[src/rtl/cnf_loader.sv]
// Purpose     : streams a CNF formula in from the host one literal at a time. It builds the per-clause
//               literal rows in data_mem and the per-variable occurrence bitmaps in clause_db, then pulses
//               sat_start.
// Latency     : 3 cycles per literal, plus 1 at each clause end. sat_start comes 4 cycles after the last
//               literal is accepted.
// Backpressure: lit_ready is high only in ACCUM. The host holds lit_valid and its fields until the cycle
//               in which lit_ready is high.
//
// Ports:
//   clk, rst                     single clock, synchronous active-high reset
//   load_start                   starts a new load; ignored while load_busy
//   lit_valid/lit_ready          literal handshake
//   lit_var/lit_neg/lit_last     literal fields
//   cnf_last                     qualifies lit_last: this clause is the last of the formula
//   dm_en/dm_write/dm_address    data_mem write port, one row per clause
//   dm_in                        clause row; bits[2v+1:2v] = {neg,pos} for variable v
//   cdb_en/cdb_write/cdb_address clause_db port, one row per variable
//   cdb_in                       occurrence bitmap being written
//   cdb_out                      clause_db read data, valid one cycle after the read
//   clause_count                 clauses stored by the last or current load
//   load_busy/load_err/sat_start load status
module cnf_loader #(
    parameter int VAR_NUM    = 8,
    parameter int VAR_LOG    = 3,
    parameter int CLAUSE_NUM = 16,
    parameter int CLAUSE_LOG = 4,
    parameter int DATA_W     = 16
) (
    input  logic                  clk,
    input  logic                  rst,
    input  logic                  load_start,
    input  logic                  lit_valid,
    output logic                  lit_ready,
    input  logic [VAR_LOG-1:0]    lit_var,
    input  logic                  lit_neg,
    input  logic                  lit_last,
    input  logic                  cnf_last,
    output logic                  dm_en,
    output logic                  dm_write,
    output logic [CLAUSE_LOG-1:0] dm_address,
    output logic [DATA_W-1:0]     dm_in,
    output logic                  cdb_en,
    output logic                  cdb_write,
    output logic [VAR_LOG-1:0]    cdb_address,
    output logic [CLAUSE_NUM-1:0] cdb_in,
    input  logic [CLAUSE_NUM-1:0] cdb_out,
    output logic [CLAUSE_LOG:0]   clause_count,
    output logic                  load_busy,
    output logic                  load_err,
    output logic                  sat_start
);

    typedef enum logic [2:0] {
        S_IDLE,
        S_CLEAR,
        S_ACCUM,
        S_CDB_RD,
        S_CDB_WR,
        S_DM_WR,
        S_DONE,
        S_ERR
    } state_t;

    state_t state, state_nxt;

    logic [VAR_LOG-1:0]  clear_ptr;
    logic [DATA_W-1:0]   row_q;
    // One bit wider than a row address, so the index can hold CLAUSE_NUM when data_mem is full.
    logic [CLAUSE_LOG:0] clause_idx;
    logic [VAR_LOG-1:0]  lat_var;
    logic                lat_last;
    logic                lat_cnf_last;

    logic        accept;
    logic        var_bad;
    logic        db_full;
    logic [1:0]  lit_pair;
    logic        conflict;
    logic        lit_err;

    assign accept   = (state == S_ACCUM) && lit_valid;
    assign var_bad  = {1'b0, lit_var} >= (VAR_LOG+1)'(VAR_NUM);
    assign db_full  = clause_idx == (CLAUSE_LOG+1)'(CLAUSE_NUM);
    // The {neg,pos} pair already in this clause for the incoming variable.
    assign lit_pair = row_q[{lit_var, 1'b0} +: 2];
    // A conflict is a literal whose opposite polarity is already in the clause.
    // A repeat of the same polarity is harmless.
    assign conflict = lit_neg ? lit_pair[0] : lit_pair[1];
    assign lit_err  = var_bad || db_full || conflict;

    assign clause_count = clause_idx;

    // State register.
    always_ff @(posedge clk) begin
        if (rst) begin
            state <= S_IDLE;
        end else begin
            state <= state_nxt;
        end
    end

    // Next-state logic.
    always_comb begin
        state_nxt = state;
        case (state)
            S_IDLE:   if (load_start) state_nxt = S_CLEAR;
            S_CLEAR:  if (clear_ptr == VAR_LOG'(VAR_NUM - 1)) state_nxt = S_ACCUM;
            S_ACCUM:  if (accept) state_nxt = lit_err ? S_ERR : S_CDB_RD;
            S_CDB_RD: state_nxt = S_CDB_WR;
            S_CDB_WR: state_nxt = lat_last ? S_DM_WR : S_ACCUM;
            S_DM_WR:  state_nxt = lat_cnf_last ? S_DONE : S_ACCUM;
            S_DONE:   state_nxt = S_IDLE;
            S_ERR:    state_nxt = S_IDLE;
            default:  state_nxt = S_IDLE;
        endcase
    end

    // Output decode. Every memory port signal is 0 unless the state drives it.
    always_comb begin
        lit_ready   = 1'b0;
        dm_en       = 1'b0;
        dm_write    = 1'b0;
        dm_address  = '0;
        dm_in       = '0;
        cdb_en      = 1'b0;
        cdb_write   = 1'b0;
        cdb_address = '0;
        cdb_in      = '0;
        sat_start   = 1'b0;
        case (state)
            S_CLEAR: begin
                cdb_en      = 1'b1;
                cdb_write   = 1'b1;
                cdb_address = clear_ptr;
            end
            S_ACCUM: begin
                lit_ready = 1'b1;
            end
            S_CDB_RD: begin
                cdb_en      = 1'b1;
                cdb_address = lat_var;
            end
            S_CDB_WR: begin
                cdb_en      = 1'b1;
                cdb_write   = 1'b1;
                cdb_address = lat_var;
                cdb_in      = cdb_out | (CLAUSE_NUM'(1) << clause_idx[CLAUSE_LOG-1:0]);
            end
            S_DM_WR: begin
                dm_en      = 1'b1;
                dm_write   = 1'b1;
                dm_address = clause_idx[CLAUSE_LOG-1:0];
                dm_in      = row_q;
            end
            S_DONE: begin
                sat_start = 1'b1;
            end
            default: ;
        endcase
    end

    // Datapath and status registers.
    always_ff @(posedge clk) begin
        if (rst) begin
            clear_ptr    <= '0;
            row_q        <= '0;
            clause_idx   <= '0;
            lat_var      <= '0;
            lat_last     <= 1'b0;
            lat_cnf_last <= 1'b0;
            load_busy    <= 1'b0;
            load_err     <= 1'b0;
        end else begin
            case (state)
                S_IDLE: begin
                    if (load_start) begin
                        load_err   <= 1'b0;
                        load_busy  <= 1'b1;
                        clear_ptr  <= '0;
                        clause_idx <= '0;
                        // An aborted previous load may have left a partial row behind.
                        row_q      <= '0;
                    end
                end
                S_CLEAR: begin
                    clear_ptr <= clear_ptr + 1'b1;
                end
                S_ACCUM: begin
                    if (accept && !lit_err) begin
                        lat_var      <= lit_var;
                        lat_last     <= lit_last;
                        lat_cnf_last <= cnf_last;
                        row_q        <= row_q | (DATA_W'(1) << {lit_var, lit_neg});
                    end
                end
                S_DM_WR: begin
                    row_q      <= '0;
                    clause_idx <= clause_idx + 1'b1;
                end
                S_DONE: begin
                    load_busy <= 1'b0;
                end
                S_ERR: begin
                    load_err  <= 1'b1;
                    load_busy <= 1'b0;
                end
                default: ;
            endcase
        end
    end

endmodule
[config.mk]
export PLATFORM = ihp-sg13g2
export DESIGN_NAME = cnf_loader
export DESIGN_NICKNAME = d
export VERILOG_FILES = /design/src/rtl/cnf_loader.sv
export SDC_FILE = /design/constraint.sdc
export NUM_CORES = 1
export LEC_CHECK = 0
export BUFFER_PORTS_ARGS = -buffer_cell sg13g2_buf_2
export CORE_MARGIN = 25
export CORE_UTILIZATION = 40
export DETAILED_ROUTE_END_ITERATION = 6
export GPL_TIMING_DRIVEN = 0
export PLACE_DENSITY = 0.72
export SETUP_SLACK_MARGIN = 0.3
export SKIP_LAST_GASP = 1
export SLEW_MARGIN = 20
export SYNTH_ARGS = -nofsm -noshare
export SYNTH_HDL_FRONTEND = slang
export SYNTH_SLANG_ARGS = --single-unit
[constraint.sdc]
create_clock -name clk -period 1.3 [get_ports clk]
set_clock_uncertainty 0.15 [all_clocks]
set_input_delay 0.195 -clock clk [delete_from_list [all_inputs] [get_ports clk]]
set_output_delay 0.195 -clock clk [all_outputs]
set_load 0.02 [all_outputs]
Word-level counts from Yosys, hierarchy flattened --
Index checks and enable logic that the tools add are counted.
Word-level totals: register bits after elaboration 34, input bits 26, output and inout bits 52, word-level logic and storage cells 78
Cells by class: add/subtract/negate cells 2, equal/unequal tests 13, shift operators 3, multiplexer cells 28, bitwise gates (word level) 2, reductions and logical operators 21
Operators with widths (number):
- 2-to-1 mux 16 bit | 4
- case mux 16 bit (3 select lines) | 1
- OR 16 bit | 2
- left shift 1 x 4 -> 16 bit (first input constant) | 2
- 2-to-1 mux 3 bit | 7
- case mux 3 bit (7 select lines) | 1
- indexed part select 16 x 5 -> 2 bit | 1
- equality test 3 bit (second input constant) | 5
- case mux 3 bit (2 select lines) | 2
- case mux 5 bit (2 select lines) | 1
- AND reduction 2 bit | 5
- 2-to-1 mux 1 bit | 8
- nonzero test 2 bit | 4
- equality test 3 x 2 -> 1 bit (second input constant) | 2
- inequality test 2 bit (second input constant) | 3
- AND reduction 3 bit | 2
- OR reduction 2 bit | 3
- adder 5 x 1 -> 5 bit (second input constant) | 1
- equality test 5 bit (second input constant) | 1
- 2-to-1 mux 5 bit | 1
- 2-to-1 mux 4 bit | 1
- case mux 1 bit (2 select lines) | 2
- adder 3 x 1 -> 3 bit (second input constant) | 1
- equality test 3 x 1 -> 1 bit (second input constant) | 1
- 7 further kinds | 8

Logic depth before layout (Yosys ltp) --
Gate-level depths: netlist (run 1).
depth in word-level cells 7, gate-level depth with buffers 7, mapped depth without buffers 6

Worst setup path after synthesis (run 1) --
OpenSTA, ideal clock, no wires.
kind register to output, start point register state[2], end point output port cdb_in[10], arrival 1.037 ns, required time 0.955 ns, path slack -0.082 ns, stages on the path, launching flop included 8, path buffers 3, path through dfrbpq_1 buf_16 inv_1 nor2_1 nand2b_1 buf_1 buf_1 nor2_1
Between the ends: longest elaborated chain between the ends 2
RTL lines:
- start, declared | RTL line 64 | state_t state, state_nxt;
- start signal, assigned | RTL line 98 | state <= state_nxt;
- equality test 3 bit | RTL line 130 | case (state)
- 2-to-1 mux 16 bit | RTL line 130
- end, declared | RTL line 45 | output logic [CLAUSE_NUM-1:0] cdb_in,
Every way passes these cells.

Worst setup path after layout (run 1) --
start point register state[2], end point register row_q[12]
Between the ends: longest elaborated chain between the ends 5, elaborated cells on any way between the ends 10, classes of those cells 4 x eq/ne; 1 x mux; 5 x reduce/logical
RTL lines:
- equality test 3 x 2 -> 1 bit | RTL line 81, 174
- logical AND 1 bit | RTL line 81 | assign accept = (state == S_ACCUM) && lit_valid;
- logical AND 1 bit | RTL line 189 | if (accept && !lit_err) begin
- inequality test 2 x 1 -> 1 bit (no source line)
- AND reduction 3 bit (no source line)
- end signal, assigned | RTL line 193 | row_q <= row_q | (DATA_W'(1) << {lit_var, lit_neg});
- end, declared | RTL line 67 | logic [DATA_W-1:0] row_q;
Parallel ways exist; a longest one is shown, timed or not. A chain may end at the register's enable or synchronous reset.

==> results of run 1 <==
-- routing by layer --
layer   share of wire  vias to the layer above  track usage
Metal5              0                        -            0
Metal4          0.027                        0            0
Metal3           0.39                       66       0.0983
Metal2           0.58                     1150        0.182
Metal1              -                     1298            -
-- cell type report --
cell class                 count  area share
clock buffer                   9      0.0188
multi-input combinational    219       0.349
inverter                       6     0.00731
sequential                    34       0.241
tie                           34      0.0355
timing repair buffer         130       0.286
buffer                        17      0.0569
clock inverter                 6     0.00470
-- worst max-delay path, stage by stage (launching register included) --
cell      delay [ns]
dfrbpq_2        0.20
buf_16          0.08
buf_16          0.07
buf_8           0.07
nor2_2          0.08
buf_1           0.10
buf_1           0.07
buf_2           0.07
nand2_2         0.06
a21o_1          0.14
nand2b_1        0.07
buf_2           0.10
buf_8           0.09
nor2_1          0.04
-- through the flow --
step | hold WS, ns | TNS, ns
after floorplan | 0.120 | -0.193
after global placement | 0.132 | -3.25
after detailed placement | 0.135 | -20.31
after CTS | 0.0556 | -9.45
after global routing | 0.0540 | -17.20
final | 0.0780 | -12.07
-- worst max-delay path by stage --
stage / cells after the start / to / from
2_1_floorplan: 6 / lat_cnf_last / lit_var[2]
3_3_place_gp: 5 / lat_last / state[0]
3_5_place_dp: 7 / lat_cnf_last / state[2]
4_1_cts: 9 / dm_in[5] / state[2]
5_1_grt: 13 / row_q[12] / state[2]
6_report: 13 / row_q[12] / state[2]
-- cells in the final DEF (no fill, tap or decap), drive strengths merged --
cell and n:
nor3 7, mux2 14, dfrbpq 34, buf 156
inv 12, nand2 15, nand3 4, tiehi 34
and2 26, mux4 2, and3 1, a221oi 2
nor4 8, nand2b 9, nor2 47, or2 3
a21oi 45, a21o 5, o21ai 7, a22oi 5
nand3b 1, nor2b 18
-- repair_timing --
| action | CTS | global route |
|---|---|---|
| pin swaps | 17 | 20 |
| endpoints found under the setup margin | 78 | 80 |
| setup buffers | 29 | 12 |
| gates cloned | 0 | 0 |
| hold buffers | 0 | 0 |
| gates resized for setup | 82 | 46 |
-- kinds of logic after synthesis --
group	synth area share
buffers and inverters	0.0563
AOI/OAI and AO/OA	0.152
and+or+nand+nor	0.302
muxes	0.0807
DFF	0.407
other	0.00177
-- sequential cells by signal (all words and copies together), names as in the netlist --
signal        cells
clause_count      5
clear_ptr         3
lat_cnf_last      1
lat_last          1
lat_var           3
load_busy         1
load_err          1
row_q            16
state             3
-- power by group through the flow --
stage          logic [mW]  clock network (mW)  registers, mW
2_1_floorplan       0.196                   0           1.48
3_3_place_gp        0.273                   0           1.48
5_1_grt             0.499               0.607           1.47
3_5_place_dp        0.286                   0           1.48
4_1_cts             0.392               0.555           1.47
6_report            0.468               0.538           1.47
==> out/summary.txt, run 1 <==
outcome: finished with violations
failing checks: negative setup slack
Synth Flop Type: dfrbpq_1
Tightest Hold Check Type: input port to flip-flop
Distinct cells, synth: 29
CTS tree: done
Overall Power: 2.48 mW
clk buf depth: 2
Placed Cells: 399
Worst setup EP type: flip-flop
Initial Util: 0.415
first-pass GRT wire length: 17100 um
post-layout min period: 1.51 ns
Mapped Area: 4090 um^2
Rows: 26
Detailed Route Iter0 Violations: 212
pin count of the biggest net entering global routing: 9
r2r worst-path depth: 13
Multi-input gate area: 2430 um^2
DR WL Metal3: 4660 um
top-area cell type share of the netlist area: 0.407
reg2reg end: row_q[12]
CTS Buf Count: 9
Hold Violations, Final: 0
Fillers: 443
Util after Layout: 0.705
antenna violations before repair: 0
CP Data Required Time: 1.25 ns
DP Area: 5380 um^2
DIE WIDTH: 151 um
most common cell in the synthesized netlist: nor2_1
MaxCap Viol Count: 0
drt wl/cell: 26.0 um
worst-case vdd ir drop: 4910 uV
max_slew headroom: 0.899
routed length on Metal4: 314 um
hold endpoint: lat_last
combinational cell fraction of total power: 0.189
Area Growth Syn to Fin: 69.9%
drt drc: 0
part of the Yosys area used for sequential elements: 0.407
Root Driver: buf_4
NetSw: 498 uW
Yosys warnings: 1
final period utilization: 1.16
Setup Crit Path Kind: flip-flop to flip-flop
Pre-antenna DRT Iters: 4
Clock power frac: 0.217
Pwr Density: 356 nW/um^2
Placer Congestion: 0.526
tap cell count: 0
top post-synthesis cells by area: dfrbpq_1 41%, a21oi_1 10%, nor2_1 8.2%, mux2_1 6.2%, and2_1 5.8%
RSZ-0062 raised after global routing: true
non-filler cells, final: 455
worst-skew pair later-pin latency: 0.22 ns
ratio of cells with drive above 1 in the final layout: 0.468
Placeable Area: 9860 um^2
WL final: 11800 um
CTS H-tree lvls: 3
vias in the first global route: 2494
arrival time at the worst endpoint: 1.47 ns
# diodes: 0
crit-path max FO: 8
post-synth top area cell: dfrbpq_1
clock slew at reported path FFs: 0.04 ns
Commonest cells post-synth: 46 x nor2_1, 45 x a21oi_1, 34 x dfrbpq_1
cell area after layout: 6950 um^2
die footprint: 22800 um^2
internal power: 1.98 mW
RR Startpoint: state[2]
Die Y: 151 um
GRT overflow: 0
Ports: 78
Post-Syn Instances: 277
Reg power frac: 0.593
pre-CTS WS: -0.458 ns
nets: 477
maximum clock rate: 661 MHz
hpwl dp: 8310 um
GRT Util Overall: 0.0677
clock sinks: 34
Syn Area/Cell: 14.8 um^2
DR vias: 2514
Slew @ Worst Pin: 0.254 ns
register area: 1680 um^2
# port buffers: 75
Worst Setup Slack, final: -0.214 ns
Slew Limit Fails: 0
Via-to-Cell Ratio: 5.53
hold path startpoint: lit_last
Leak: 260 nW
Yosys reg bits: 34
Sw Share: 0.201
startpoint types: flip-flop
max-fanout violation count: 0
wire length on Metal2: 6880 um
Final setup viols: 73
ANT nets after route: 0
Worst R2R Setup Slack: -0.21 ns
Min-Delay Path Depth: 3
Note: power is estimated with default switching activity, not from simulation.
==> run 2: changes to the inputs <==
--- a/config.mk
+++ b/config.mk
@@ -8,10 +8,10 @@
 export BUFFER_PORTS_ARGS = -buffer_cell sg13g2_buf_2
 export CORE_MARGIN = 25
 export CORE_UTILIZATION = 40
+export CTS_CLUSTER_DIAMETER = 30
 export DETAILED_ROUTE_END_ITERATION = 6
 export GPL_TIMING_DRIVEN = 0
 export PLACE_DENSITY = 0.72
-export SETUP_SLACK_MARGIN = 0.3
 export SKIP_LAST_GASP = 1
 export SLEW_MARGIN = 20
 export SYNTH_ARGS = -nofsm -noshare
==> out/summary.txt, run 2 (synthesized netlist as in run 1, its figures left out) <==
Area Growth Syn to Fin: 65.9%
NetSw: 483 uW
max_slew headroom: 0.902
internal power: 1.93 mW
Sw Share: 0.200
CTS tree: done
hold path startpoint: rst
GRT Util Overall: 0.0703
outcome: finished with violations
CTS Buf Count: 9
crit-path max FO: 8
CTS H-tree lvls: 3
Setup Crit Path Kind: flip-flop to output pin
vias in the first global route: 2459
# diodes: 0
Final setup viols: 66
most frequent cells in the layout: 54 x buf_2, 45 x buf_8, 40 x a21oi_1
RSZ-0062 raised after global routing: true
Via-to-Cell Ratio: 5.58
final period utilization: 1.12
combinational cell fraction of total power: 0.167
nets: 479
Hold Buf Count CTS: 0
commonest non-fill, non-tap cell in the layout: buf_2
worst-skew pair later-pin latency: 0.23 ns
Hold Violations, Final: 0
Pwr Density: 356 nW/um^2
Slew Limit Fails: 0
WL final: 12200 um
failing checks: negative setup slack
clock slew at reported path FFs: 0.04 ns
Clock power frac: 0.224
Fillers: 435
hpwl dp: 8370 um
r2r worst-path depth: 8
antenna violations before repair: 0
max-fanout violation count: 0
tap cell count: 0
Leak: 270 nW
Min-Delay Path Depth: 3
Placer Congestion: 0.489
Ports: 78
reg2reg end: lat_cnf_last
hold endpoint: state[0]
ratio of cells with drive above 1 in the final layout: 0.394
Top reg by flops: row_q
pin count of the biggest net entering global routing: 9
Pre-antenna DRT Iters: 4
Rows: 26
number of flip-flops in the largest register: 16
RR Startpoint: state[2]
CP Data Required Time: 0.95 ns
startpoint types: flip-flop
Slew @ Worst Pin: 0.245 ns
drt wl/cell: 26.6 um
Root Driver: buf_4
maximum clock rate: 684 MHz
# port buffers: 75
Worst Setup Slack, final: -0.161 ns
worst-case vdd ir drop: 3900 uV
Die Y: 151 um
drt drc: 0
MaxCap Viol Count: 0
clk buf depth: 2
Worst setup EP type: output pin
post-layout min period: 1.46 ns
GRT overflow: 0
Tightest Hold Check Type: input port to flip-flop
DIE WIDTH: 151 um
ANT nets after route: 0
die footprint: 22800 um^2
arrival time at the worst endpoint: 1.12 ns
Setup TNS: -6.06 ns
clock sinks: 34
Overall Power: 2.42 mW
Placeable Area: 9860 um^2
first-pass GRT wire length: 17500 um
Detailed Route Iter0 Violations: 158
Reg power frac: 0.609
DR vias: 2550
Initial Util: 0.415
Worst R2R Setup Slack: -0.10 ns
[run 2: cell types whose count changed in the layout (fill, tap and decap cells not counted), moves of 2 or more]
| cell | delta |
|---|---|
| a21oi_1 | +2 |
| a21oi_2 | -2 |
| and2_1 | +16 |
| and2_2 | -16 |
| buf_1 | +12 |
| buf_2 | -3 |
| buf_8 | -8 |
| dfrbpq_1 | -7 |
| dfrbpq_2 | +7 |
| nor2_1 | +7 |
| nor2_2 | -7 |
| nor3_1 | +3 |
| nor3_2 | -3 |
[run 2: per-layer routing]
metal / vias up / GRT usage / wire length (um) / part of all wire
Metal5: - / 0 / 5 / 0.00041
Metal4: 2 / 0.00123 / 612 / 0.050
Metal3: 90 / 0.0995 / 4330 / 0.36
Metal2: 1155 / 0.192 / 7230 / 0.59
Metal1: 1303 / - / - / -
[run 2: final cells by class]
cell class / instances / area (um^2) / share of cell area
tie: 34 / 247 / 0.0364
clock buffer: 9 / 131 / 0.0193
buffer: 14 / 370 / 0.0545
sequential: 34 / 1690 / 0.249
clock inverter: 6 / 32.7 / 0.00481
timing repair buffer: 135 / 1930 / 0.285
inverter: 6 / 50.8 / 0.00749
multi-input combinational: 219 / 2330 / 0.344
[run 2: power groups by stage]
stage                     registers [mW]  clock network [mW]  logic [mW]
after global placement              1.48                   0       0.266
after floorplan                     1.48                   0       0.188
after detailed placement            1.48                   0       0.281
after global routing                1.47               0.609       0.434
final                               1.47               0.540       0.404
after CTS                           1.47               0.553       0.363
[run 2: how the worst max path moves through the flow]
stage	start	endpoint	slack (ns)	cells after the start
2_1_floorplan	lit_var[2]	lat_cnf_last	-0.05	6
3_3_place_gp	state[2]	lat_last	-0.21	6
3_5_place_dp	state[2]	cdb_in[10]	-0.57	10
4_1_cts	state[2]	dm_in[8]	-0.17	8
5_1_grt	state[2]	cdb_in[10]	-0.25	9
6_report	state[2]	cdb_in[14]	-0.16	9
[run 2: worst max-delay path, cell delays in order, from the launching register on]
cell and delay [ns]:
dfrbpq_2 0.21, buf_16 0.08, inv_8 0.02, nor2_2 0.05
nand2b_1 0.10, buf_8 0.11, buf_16 0.07, buf_16 0.08
nor2_2 0.08, buf_8 0.10
[run 2: timing repair]
action	CTS	global route
gates resized for setup	108	37
setup buffers	26	22
endpoints found under the setup margin	72	69
pin swaps	26	24
[run 2: metrics by stage]
stage / setup WS, ns / cells / util / instance area, um^2 / hold WS, ns
after floorplan: -0.0519 / 310 / - / 4410 / 0.120
after global placement: -0.205 / 385 / 0.517 / 5090 / 0.132
after detailed placement: -0.571 / 399 / 0.527 / 5190 / 0.137
after CTS: -0.166 / 437 / 0.645 / 6360 / 0.0372
after global routing: -0.249 / 457 / 0.688 / 6790 / 0.0429
final: -0.161 / 457 / 0.688 / 6790 / 0.0669
